**src/rtl/mmio_irq_timer_pkg.sv**
```systemverilog
// Shared definitions for the MMIO timer / interrupt block: register map,
// CTRL layout and reset constants.
package mmio_irq_timer_pkg;

  // Word offset within the block, taken from dataadr[4:2].
  typedef enum logic [2:0] {
    RegCount   = 3'd0,
    RegCompare = 3'd1,
    RegCtrl    = 3'd2,
    RegStatus  = 3'd3,
    RegSwirq   = 3'd4,
    RegRsvd5   = 3'd5,
    RegRsvd6   = 3'd6,
    RegRsvd7   = 3'd7
  } reg_e;

  // CTRL register: bit 0 en, bit 1 autoreload, bit 2 irq_en.
  typedef struct packed {
    logic irq_en;
    logic autoreload;
    logic en;
  } ctrl_t;

  localparam logic [31:0] CountRst   = 32'h0000_0000;
  localparam logic [31:0] CompareRst = 32'hFFFF_FFFF;
  localparam ctrl_t       CtrlRst    = '{irq_en: 1'b0, autoreload: 1'b0, en: 1'b0};
  localparam logic [7:0]  StatusRst  = 8'h00;

endpackage

```
**src/rtl/mmio_irq_timer_pulse_gen.sv**
```systemverilog
// One software interrupt line: a trigger starts (or restarts) a pulse that is
// visible for exactly PULSE_CYC cycles once registered by the parent.
module mmio_irq_timer_pulse_gen #(
  parameter int unsigned PULSE_CYC = 5
) (
  input  logic ph1,
  input  logic reset_b,
  input  logic trig_i,
  output logic active_o
);

  localparam int unsigned    CntW   = $clog2(PULSE_CYC + 1);
  // The trigger cycle itself counts as the first pulse cycle.
  localparam logic [CntW-1:0] Reload = CntW'(PULSE_CYC - 1);

  logic [CntW-1:0] cnt_q, cnt_d;

  // Reload on trigger, otherwise count down to zero.
  always_comb begin
    cnt_d = cnt_q;
    if (trig_i) begin
      cnt_d = Reload;
    end else if (cnt_q != '0) begin
      cnt_d = cnt_q - 1'b1;
    end
  end

  // Remaining-cycles counter.
  always_ff @(posedge ph1 or negedge reset_b) begin
    if (!reset_b) begin
      cnt_q <= '0;
    end else begin
      cnt_q <= cnt_d;
    end
  end

  // Next-cycle activity: trigger, or cycles still owed from an earlier trigger.
  assign active_o = trig_i | (cnt_q != '0);

endmodule

```
**src/rtl/mmio_irq_timer.sv**
```systemverilog
// Memory-mapped timer and software interrupt source on the core data bus.
// Decode, registers and timer live here; per-line pulse counters are sub-modules.
module mmio_irq_timer
  import mmio_irq_timer_pkg::*;
#(
  parameter logic [31:0] BASE_ADDR = 32'h1FFF_0000,
  parameter int unsigned TIMER_IRQ = 1,
  parameter int unsigned PULSE_CYC = 5,
  parameter int unsigned PRESCALE  = 1
) (
  input  logic        ph1,
  input  logic        reset_b,
  input  logic        memwrite,
  input  logic [31:0] dataadr,
  input  logic [31:0] writedata,
  output logic [31:0] readdata,
  output logic        sel,
  output logic [7:0]  interrupts
);

  localparam logic [31:0] PreTerm  = 32'(PRESCALE - 1);
  localparam logic [7:0]  TimerBit = 8'(1) << TIMER_IRQ;

  logic [31:0] count_q, count_d;
  logic [31:0] compare_q, compare_d;
  ctrl_t       ctrl_q, ctrl_d;
  logic [7:0]  status_q, status_d;
  logic [31:0] presc_q, presc_d;
  logic [7:0]  irq_q, irq_d;

  reg_e       reg_sel;
  logic       wr_en;
  logic       tick;
  logic       match;
  logic [7:0] status_set;
  logic [7:0] swirq_trig;
  logic [7:0] pulse_active;
  logic       unused_addr_lsbs;

  assign unused_addr_lsbs = ^dataadr[1:0];

  // Address decode: block selected on the upper 27 address bits.
  always_comb begin
    sel     = (dataadr[31:5] == BASE_ADDR[31:5]);
    reg_sel = reg_e'(dataadr[4:2]);
    wr_en   = memwrite & sel;
  end

  // Combinational load data; zero when not selected or for write-only/reserved words.
  always_comb begin
    readdata = 32'h0;
    if (sel) begin
      case (reg_sel)
        RegCount:   readdata = count_q;
        RegCompare: readdata = compare_q;
        RegCtrl:    readdata = {29'h0, ctrl_q};
        RegStatus:  readdata = {24'h0, status_q};
        default:    readdata = 32'h0;
      endcase
    end
  end

  // Timer advance and match; bus writes are applied last so they win.
  always_comb begin
    tick       = ctrl_q.en & (presc_q == PreTerm);
    match      = tick & (count_q == compare_q);
    status_set = match ? TimerBit : 8'h00;

    presc_d    = presc_q;
    count_d    = count_q;
    compare_d  = compare_q;
    ctrl_d     = ctrl_q;
    status_d   = status_q | status_set;
    swirq_trig = 8'h00;

    if (ctrl_q.en) begin
      presc_d = tick ? 32'h0 : presc_q + 32'h1;
    end

    if (match) begin
      if (ctrl_q.autoreload) begin
        count_d = 32'h0;
      end else begin
        ctrl_d.en = 1'b0;
      end
    end else if (tick) begin
      count_d = count_q + 32'h1;
    end

    if (wr_en) begin
      case (reg_sel)
        RegCount: begin
          count_d = writedata;
          presc_d = 32'h0;
        end
        RegCompare: compare_d = writedata;
        RegCtrl:    ctrl_d = ctrl_t'(writedata[2:0]);
        // Clear first, then re-apply a coincident match so the set wins.
        RegStatus:  status_d = (status_q & ~writedata[7:0]) | status_set;
        RegSwirq:   swirq_trig = writedata[7:0];
        default:    ;
      endcase
    end
  end

  // Interrupt output: enabled pending bits plus software pulses.
  always_comb begin
    irq_d = (status_q & {8{ctrl_q.irq_en}}) | pulse_active;
  end

  // Register state with asynchronous reset.
  always_ff @(posedge ph1 or negedge reset_b) begin
    if (!reset_b) begin
      count_q   <= CountRst;
      compare_q <= CompareRst;
      ctrl_q    <= CtrlRst;
      status_q  <= StatusRst;
      presc_q   <= 32'h0;
      irq_q     <= 8'h00;
    end else begin
      count_q   <= count_d;
      compare_q <= compare_d;
      ctrl_q    <= ctrl_d;
      status_q  <= status_d;
      presc_q   <= presc_d;
      irq_q     <= irq_d;
    end
  end

  assign interrupts = irq_q;

  for (genvar i = 0; i < 8; i++) begin : g_pulse
    mmio_irq_timer_pulse_gen #(
      .PULSE_CYC(PULSE_CYC)
    ) u_pulse (
      .ph1     (ph1),
      .reset_b (reset_b),
      .trig_i  (swirq_trig[i]),
      .active_o(pulse_active[i])
    );
  end

endmodule

```
**config.mk**
```make
export PLATFORM = ihp-sg13g2
export DESIGN_NAME = mmio_irq_timer
export DESIGN_NICKNAME = d
export VERILOG_FILES = /design/src/rtl/mmio_irq_timer_pkg.sv /design/src/rtl/mmio_irq_timer_pulse_gen.sv /design/src/rtl/mmio_irq_timer.sv
export SDC_FILE = /design/constraint.sdc
export NUM_CORES = 1
export LEC_CHECK = 0
export BUFFER_PORTS_ARGS = -buffer_cell sg13g2_buf_2
export CAP_MARGIN = 0
export CORE_AREA = 17 17 237 240
export CTS_CLUSTER_DIAMETER = 100
export DETAILED_ROUTE_END_ITERATION = 16
export DIE_AREA = 0 0 254 257
export SETUP_SLACK_MARGIN = 0.4
export SYNTH_ARGS = -nofsm -noshare
export SYNTH_HDL_FRONTEND = slang
export SYNTH_SLANG_ARGS = --single-unit
```
**constraint.sdc**
```tcl
create_clock -name ph1 -period 2.56 [get_ports ph1]
set_clock_uncertainty 0.2 [all_clocks]
set_input_delay 0.512 -clock ph1 [delete_from_list [all_inputs] [get_ports ph1]]
set_output_delay 0.512 -clock ph1 [all_outputs]
set_load 0.01 [all_outputs]
```
==> results.md, run 1 <==
- Max-fanout violation count: 1
- Clk sinks: 139
- Initial antenna violation count: 0
- Global route total overflow: 0
- GRT Util Overall: 0.0647
- DR WL/cell: 28.6 microns
- Most frequent cells in the layout: 153 x nor2_1, 139 x dfrbpq_1, 112 x buf_2
- Cells after synthesis: 926
- Hold Fails Final Rpt: 0
- Max_cap viols: 0
- Pin count of the biggest net entering global routing: 17
- Worst Path Required: 1.85 ns
- Synth Register Bits: 139
- Area Overhead vs Synth: 20.4%
- CTS tree: done
- Failing checks: max-fanout violations
- Most used DFF post-synth: dfrbpq_1
- Root Driver: buf_8
- Gpl congestion: 0.532
- WL final: 32.0 mm
- Num rows: 58
- P_leak: 2030 nW
- Count of final max-slew check failures: 0
- Setup TNS: 0 ns
- Die Area: 65,300 sq um
- Peak VDD IR: 9.83 mV
- Worst-path clk slew: 0.03 ns
- Tmin final: 2.22 ns
- Avg Synthesized Cell Area: 15.5 sq um
- Die width: 254 microns
- CTS Hold Buffers Added: 0
- Design Power: 5.64 mW
- Worst relative slew slack: 0.853
- Post-synth net total: 993
- Share of cells above drive strength 1: 0.191
- Layout fillers: 3,068
- Worst-Margin Slew: 0.368 ns
- Mapped cell area: 14,300 sq um
- DR vias: 7,109
- Total CTS buffers: 49
- Tcrit/Tclk final: 0.867
- CP max FO: 6
- Crit path arrival time: 1.51 ns
- Sequential element share of the synthesized area: 0.475
- Setup crit start kind: input pin
- F_max: 450 MHz
- Status: complete, but fails checks
- First-pass GRT wire length: 48.8 mm
- Final setup viols: 0
- Drt drc: 0
- Most common cell after layout, fill and taps aside: nor2_1
- RSZ-0062 raised after global routing: true
- PortBufs: 105
- Initial DRT Pass Iterations: 4
- Die height: 257 microns
- Initial core utilization: 0.298
- Yosys warns: 1
- Deepest clock path buffer count: 3
- Vias in the first global route: 7,043
- PwrDens: 327 nW/um^2
- Element type at the critical path end: output pin
- Antenna Diode Count: 0
- Dpl hpwl: 24.8 mm
- Synth unique cells: 36
- Clock latency on the worst-skew pair: 0.37 ns
- I/O pin count: 108
- HP Class: register to register
- Nets@finish: 1,175
- Vias per cell: 6.36
- WS Path Type: input pin to output pin
- CORE AREA: 48,100 sq um
- Antenna Violating Nets Remaining: 0
- Tap Cells: 0
- Initial drt markers: 428
- CTS H-Tree Depth: 5
[worst max-delay path, cell delays in order]
cell	delay, ns
buf_8	0.05
nand4_1	0.11
or4_1	0.21
or3_1	0.17
buf_4	0.09
buf_8	0.09
buf_8	0.08
nor2_1	0.07
buf_2	0.10
[metrics by stage]
step / setup WS, ns / utilization / area [sq um] / hold slack, ns / std cells
2_1_floorplan: 0.437 / - / 14300 / 0.0470 / 926
3_3_place_gp: 0.136 / 0.319 / 15300 / 0.0588 / 1046
3_5_place_dp: 0.112 / 0.319 / 15300 / 0.0624 / 1046
4_1_cts: 0.338 / 0.354 / 17000 / 0.0624 / 1113
5_1_grt: 0.240 / 0.359 / 17200 / 0.0611 / 1117
6_report: 0.340 / 0.359 / 17200 / 0.0707 / 1117
[routing by layer]
layer	share of wire	track usage	wire length [microns]	vias to the layer above
Metal5	0	0	0	-
Metal4	0.043	0.00202	1380	0
Metal3	0.43	0.0999	13900	207
Metal2	0.52	0.164	16700	3259
Metal1	-	-	-	3643
[synthesized netlist by cell type, types with 28 or more instances]
library cell    n  share of area
nor3_1         45          0.029
dfrbpq_1      139           0.48
inv_1          51          0.019
a21oi_1        77          0.049
xnor2_1        45          0.046
nor2_1        162          0.082
a22oi_1        28          0.021
nand3_1        36          0.023
buf_1          38          0.019
nand2_1        55          0.028
buf_2          28          0.018
o21ai_1        29          0.018
[worst paths after layout]
check,to,slack [ns],cells after the start,from
worst max register to register,count_q[6],0.54,9,presc_q[3]
worst min-delay path,g_pulse[5].u_pulse.cnt_q[0],0.07,1,g_pulse[5].u_pulse.cnt_q[0]
worst max-delay path,readdata[27],0.34,9,dataadr[17]
max in group asynchronous,g_pulse[5].u_pulse.cnt_q[1],1.27,4,reset_b
worst min register to register,g_pulse[5].u_pulse.cnt_q[0],0.07,1,g_pulse[5].u_pulse.cnt_q[0]
min in group asynchronous,compare_q[9],0.18,1,reset_b
[what timing repair did]
action / in CTS / in global routing
endpoints found under the hold margin: 0 / 0
setup buffers: 7 / 4
pin swaps: 8 / 7
gates resized for setup: 15 / 22
setup endpoints to repair: 36 / 47
[final cells by class]
type	count	area, sq um	area share
Clock buffer	49	1500	0.0872
Clock inverter	11	59.9	0.00347
Inverter	52	285	0.0165
Multi-Input combinational cell	660	6580	0.382
Sequential cell	139	6810	0.395
Timing Repair Buffer	206	2000	0.116
[logic make-up (layout without fill, tap and decap cells)]
kind of cell,Yosys count,after routing,share of synthesized area
buffers and inverters,127,318,0.0698
DFF,139,139,0.475
AOI/OAI and AO/OA,144,144,0.0973
xor gates and xnor gates,63,63,0.0638
muxes,4,4,0.00925
and+or+nand+nor,449,449,0.284
[power by group]
part           total, mW  internal, mW  switching, mW
logic              0.132        0.0541         0.0776
registers           2.83          2.83    0.000000660
clock network       2.68          1.86          0.812
[registers in the layout, summed over array words and instances (netlist names)]
register	cells
compare_q	32
count_q	32
ctrl_q	3
g_pulse.u_pulse.cnt_q	24
interrupts	8
presc_q	32
status_q	8
No activity file was read; power rests on OpenSTA's default activity.
==> run 2: changes to the inputs <==
--- a/config.mk
+++ b/config.mk
@@ -7,10 +7,11 @@
 export LEC_CHECK = 0
 export BUFFER_PORTS_ARGS = -buffer_cell sg13g2_buf_2
 export CAP_MARGIN = 0
-export CORE_AREA = 17 17 237 240
+export CORE_AREA = 17 17 177 180
 export CTS_CLUSTER_DIAMETER = 100
 export DETAILED_ROUTE_END_ITERATION = 16
-export DIE_AREA = 0 0 254 257
+export DIE_AREA = 0 0 194 197
+export PLACE_DENSITY = 0.8
 export SETUP_SLACK_MARGIN = 0.4
 export SYNTH_ARGS = -nofsm -noshare
 export SYNTH_HDL_FRONTEND = slang
==> results.md, run 2 (same netlist as run 1, synthesis figures left out) <==
- Most frequent cells in the layout: 158 x nor2_1, 139 x dfrbpq_1, 113 x buf_2
- Worst Path Required: 1.85 ns
- Sequence of cells on the critical path: buf_2, nor4_2, nand4_1, or3_1, inv_2, nand2b_1, buf_8, buf_1, nor2b_1, buf_2
- Antenna Diode Count: 0
- CP max stage cell: or3_1
- R2r worst-path depth: 9
- Psw: 862 uW
- Tcrit/Tclk final: 0.870
- CTS tree: done
- Nets@finish: 1,179
- Initial core utilization: 0.566
- Pin count of the biggest net entering global routing: 17
- Initial antenna violation count: 0
- Dpl hpwl: 21.8 mm
- CP max FO: 8
- Crit path arrival time: 1.52 ns
- Setup crit start kind: input pin
- Int Power: 4.74 mW
- DR WL/cell: 26.1 microns
- Die height: 197 microns
- Worst-path clk slew: 0.02 ns
- Clock power frac: 0.473
- F_max: 449 MHz
- Clk sinks: 139
- Tap Cells: 0
- Critical Path Sink: readdata[2]
- Root Driver: buf_8
- Switching Fraction: 0.154
- CTS Hold Buffers Added: 0
- DRT Metal2 WL: 15.4 mm
- Final setup viols: 0
- Count of final max-slew check failures: 0
- GRT Util Overall: 0.102
- Vias per cell: 6.34
- Global route total overflow: 0
- P_leak: 635 nW
- PortBufs: 105
- Crit-path most repeated cell: buf_2
- Area Overhead vs Synth: 19.1%
- Seq pwr share: 0.505
- Most common cell after layout, fill and taps aside: nor2_1
- HP Class: register to register
- CP delay by family, top: simple AND/OR/NAND/NOR gates
- Failing checks: max-fanout violations
- WP depth: 10
- Antenna Violating Nets Remaining: 0
- Worst path bufs/invs: 5
- Peak VDD IR: 5.49 mV
- Share of cells above drive strength 1: 0.174
- RSZ-0062 raised after global routing: true
- WS Path Type: input pin to output pin
- Drt drc: 0
- CORE AREA: 25,300 sq um
- Worst relative slew slack: 0.840
- Max Used Layer: Metal5
- Hold_sp: g_pulse[1].u_pulse.cnt_q[0]
- Die Area: 38,200 sq um
- Hold Fails Final Rpt: 0
- Metal3 routed WL: 12.4 mm
- Design Power: 5.60 mW
- Worst path max stage delay: 0.20 ns
- Worst flop-to-flop path endpoint: count_q[22]
- Status: complete, but fails checks
- Initial DRT Pass Iterations: 4
- Element type at the critical path end: output pin
- Vias in the first global route: 6,933
- CTS H-Tree Depth: 5
- Worst-Margin Slew: 0.401 ns
- First-pass GRT wire length: 45.8 mm
- Metal4 routed WL: 1.35 mm
- Tmin final: 2.23 ns
- Total CTS buffers: 49
- FF-to-FF setup slack: 0.57 ns
- Max_cap viols: 0
- Num rows: 42
- Critical Path Source: dataadr[11]
- Clock latency on the worst-skew pair: 0.37 ns
- Gpl congestion: 0.529
- I/O pin count: 108
- Setup TNS: 0 ns
- Combinational share of power: 0.022
- Initial drt markers: 554
- Deepest clock path buffer count: 3
- WL final: 29.2 mm
- R2r startpoint: count_q[25]
- Die width: 194 microns
- PwrDens: 328 nW/um^2
- Max-fanout violation count: 1
- Largest regs: compare_q: 32 flops, count_q: 32 flops, presc_q: 32 flops
- DR vias: 7,108
[run 2: cell types whose count changed in the layout (fill, tap and decap cells not counted), moves of 5 or more]
cell and delta:
buf_8 -13, nor2_1 +5, nor2_2 -5, buf_1 +15
[run 2: stage by stage]
stage / cells / area (sq um) / hold WS (ns) / utilization / worst slack [ns]
detailed placement: 1038 / 15200 / 0.0652 / 0.600 / 0.103
global route: 1121 / 17100 / 0.0617 / 0.674 / 0.267
finish: 1121 / 17100 / 0.0709 / 0.674 / 0.332
global placement: 1038 / 15200 / 0.0577 / 0.600 / 0.163
floorplan: 926 / 14300 / 0.0470 / - / 0.437
CTS: 1111 / 16900 / 0.0632 / 0.670 / 0.345
[run 2: what timing repair did]
item,CTS,global route
gates resized for setup,12,7
endpoints found under the setup margin,38,58
pin swaps,8,7
setup buffers,13,10
[run 2: how the worst min path moves through the flow]
stage               slack, ns                           to  cells past startpoint
floorplan                0.05  g_pulse[0].u_pulse.cnt_q[0]                      1
global route             0.06                compare_q[22]                      2
finish                   0.07  g_pulse[1].u_pulse.cnt_q[0]                      1
detailed placement       0.07  g_pulse[1].u_pulse.cnt_q[0]                      1
global placement         0.06  g_pulse[5].u_pulse.cnt_q[0]                      1
CTS                      0.06                compare_q[27]                      2
[run 2: routing by layer]
metal	global-route usage	vias up
Metal5	0	-
Metal2	0.257	3218
Metal3	0.158	227
Metal1	-	3661
Metal4	0.00319	2
[run 2: final cells by class]
class | instances | area [sq um]
repair buffers | 210 | 1860
fillers | 1181 | 8240
clock inverters | 11 | 59.9
flip-flops and latches | 139 | 6810
multi-input cells | 660 | 6540
inverters | 52 | 285
clock buffers | 49 | 1500
[run 2: power by group through the flow]
stage	clock network, mW	logic, mW	registers (mW)
floorplan	0	0.0304	2.85
finish	2.65	0.123	2.83
global placement	0	0.116	2.85
CTS	2.66	0.122	2.83
detailed placement	0	0.117	2.85
global route	2.77	0.134	2.83
==> run 3: changes to the inputs <==
--- a/config.mk
+++ b/config.mk
@@ -7,11 +7,12 @@
 export LEC_CHECK = 0
 export BUFFER_PORTS_ARGS = -buffer_cell sg13g2_buf_2
 export CAP_MARGIN = 0
-export CORE_AREA = 17 17 177 180
+export CORE_AREA = 18 18 181 184
 export CTS_CLUSTER_DIAMETER = 100
 export DETAILED_ROUTE_END_ITERATION = 16
-export DIE_AREA = 0 0 194 197
-export PLACE_DENSITY = 0.8
+export DIE_AREA = 0 0 199 202
+export MAX_ROUTING_LAYER = Metal4
+export PLACE_DENSITY = 0.77
 export SETUP_SLACK_MARGIN = 0.4
 export SYNTH_ARGS = -nofsm -noshare
 export SYNTH_HDL_FRONTEND = slang
==> results.md, run 3 (same netlist as run 1, synthesis figures left out) <==
- Gpl congestion: 0.654
- Hold_sp: g_pulse[5].u_pulse.cnt_q[0]
- Critical Path Source: dataadr[17]
- GRT Util Overall: 0.134
- Count of final max-slew check failures: 0
- WS Path Type: input pin to output pin
- PwrDens: 324 nW/um^2
- CTS tree: done
- Status: complete, but fails checks
- Worst setup margin: 0.300 ns
- Clk sinks: 139
- Dpl hpwl: 22.0 mm
- Clock latency on the worst-skew pair: 0.37 ns
- Vias in the first global route: 7,078
- Setup TNS: 0 ns
- CP max FO: 8
- Initial DRT Pass Iterations: 5
- Worst-path clk slew: 0.02 ns
- RSZ-0062 raised after global routing: true
- Setup crit start kind: input pin
- DR vias: 7,259
- Pin count of the biggest net entering global routing: 17
- Layout fillers: 1,288
- Num rows: 43
- Worst path bufs/invs: 5
- Die height: 202 microns
- HP Class: register to register
- Total CTS buffers: 49
- Element type at the critical path end: output pin
- Layout Cells excl Fill: 1,121
- Sequence of cells on the critical path: buf_8, nand4_1, or4_1, or3_1, buf_4, buf_8, buf_4, nor2_1, buf_2
- I/O pin count: 108
- Die Area: 40,200 sq um
- PortBufs: 105
- Antenna Violating Nets Remaining: 0
- Crit path arrival time: 1.55 ns
- Worst slack, placed: 0.0395 ns
- Deepest clock path buffer count: 3
- CP delay by family, top: simple AND/OR/NAND/NOR gates
- Failing checks: max-fanout violations
- WP depth: 9
- DR WL/cell: 26.8 microns
- Share of cells above drive strength 1: 0.192
- Peak VDD IR: 9.50 mV
- Tap Cells: 0
- Fin util: 0.655
- Most common cell after layout, fill and taps aside: nor2_1
- Die width: 199 microns
- CP max stage cell: or3_1
- Root Driver: buf_8
- P_leak: 691 nW
- Final setup viols: 0
- Worst flop-to-flop path endpoint: count_q[6]
- CTS Hold Buffers Added: 0
- FF-to-FF setup slack: 0.55 ns
- Hold Path Depth: 1
- Post-placement cell count: 1,038
- Tmin final: 2.26 ns
- Worst-Margin Slew: 0.337 ns
- WL final: 30.0 mm
- Antenna Diode Count: 0
- Max-fanout violation count: 1
- Initial drt markers: 479
- Global route total overflow: 0
- R2r worst-path depth: 11
- F_max: 442 MHz
- Initial antenna violation count: 0
- Nets@finish: 1,179
- First-pass GRT wire length: 46.3 mm
- Worst relative slew slack: 0.866
- Hold Fails Final Rpt: 0
- CORE AREA: 26,400 sq um
- Vias per cell: 6.48
- CTS H-Tree Depth: 5
- Drt drc: 0
- Tcrit/Tclk final: 0.883
- R2r startpoint: presc_q[0]
- Initial core utilization: 0.542
- Design Power: 5.61 mW
- Area Overhead vs Synth: 21.0%
- Max_cap viols: 0
- Worst path max stage delay: 0.22 ns
- Worst Hold Path EP: g_pulse[5].u_pulse.cnt_q[0]
- Worst Path Required: 1.85 ns
- Largest regs: compare_q: 32 flops, count_q: 32 flops, presc_q: 32 flops
- Most frequent cells in the layout: 147 x nor2_1, 139 x dfrbpq_1, 108 x buf_2
## run 3: per-layer routing
layer   global-route usage  routed length (microns)  share of wire  up-vias
Metal1                   -                        -              -     3656
Metal2               0.240                    15500           0.52     3360
Metal3               0.153                    12700           0.42      243
Metal4             0.00613                     1820          0.061        0
Metal5                   -                        0              0        -
## run 3: repair_timing
item,in CTS,in global routing
setup buffers,11,12
pin swaps,9,17
setup endpoints to repair,33,78
resized for setup,18,32
cloned,0,0
hold endpoints to repair,0,0
## run 3: metrics by stage
stage | hold slack [ns] | instance area (sq um)
detailed placement | 0.0611 | 15200
global placement | 0.0584 | 15200
finish | 0.0668 | 17300
CTS | 0.0655 | 17000
global route | 0.0492 | 17300
floorplan | 0.0470 | 14300
## run 3: worst reg2reg max path: stages (launching register included)
cell and delay (ns):
dfrbpq_1 0.22, or4_1 0.26, nor4_2 0.15, nand4_1 0.14
buf_4 0.11, buf_1 0.09, a21oi_2 0.09, buf_8 0.10
buf_1 0.13, and4_1 0.23, a21o_1 0.13, o21ai_1 0.06
## run 3: area by class of cell
cell class              count  area [sq um]  share of cell area
flip-flops and latches    139          6810               0.393
repair buffers            210          2050               0.118
clock buffers              49          1500              0.0868
inverters                  52           285              0.0164
clock inverters            11          59.9             0.00345
multi-input cells         660          6630               0.382
## run 3: how the worst max path moves through the flow
stage	end
after global placement	readdata[1]
final	readdata[17]
after CTS	readdata[2]
after detailed placement	readdata[0]
after global routing	readdata[1]
after floorplan	readdata[0]
## run 3: report_power, final
part           internal (mW)  switching [mW]  total (mW)
combinational         0.0551          0.0750       0.130
sequential              2.83     0.000000673        2.83
clock                   1.86           0.787        2.65
total                   4.75           0.862        5.61
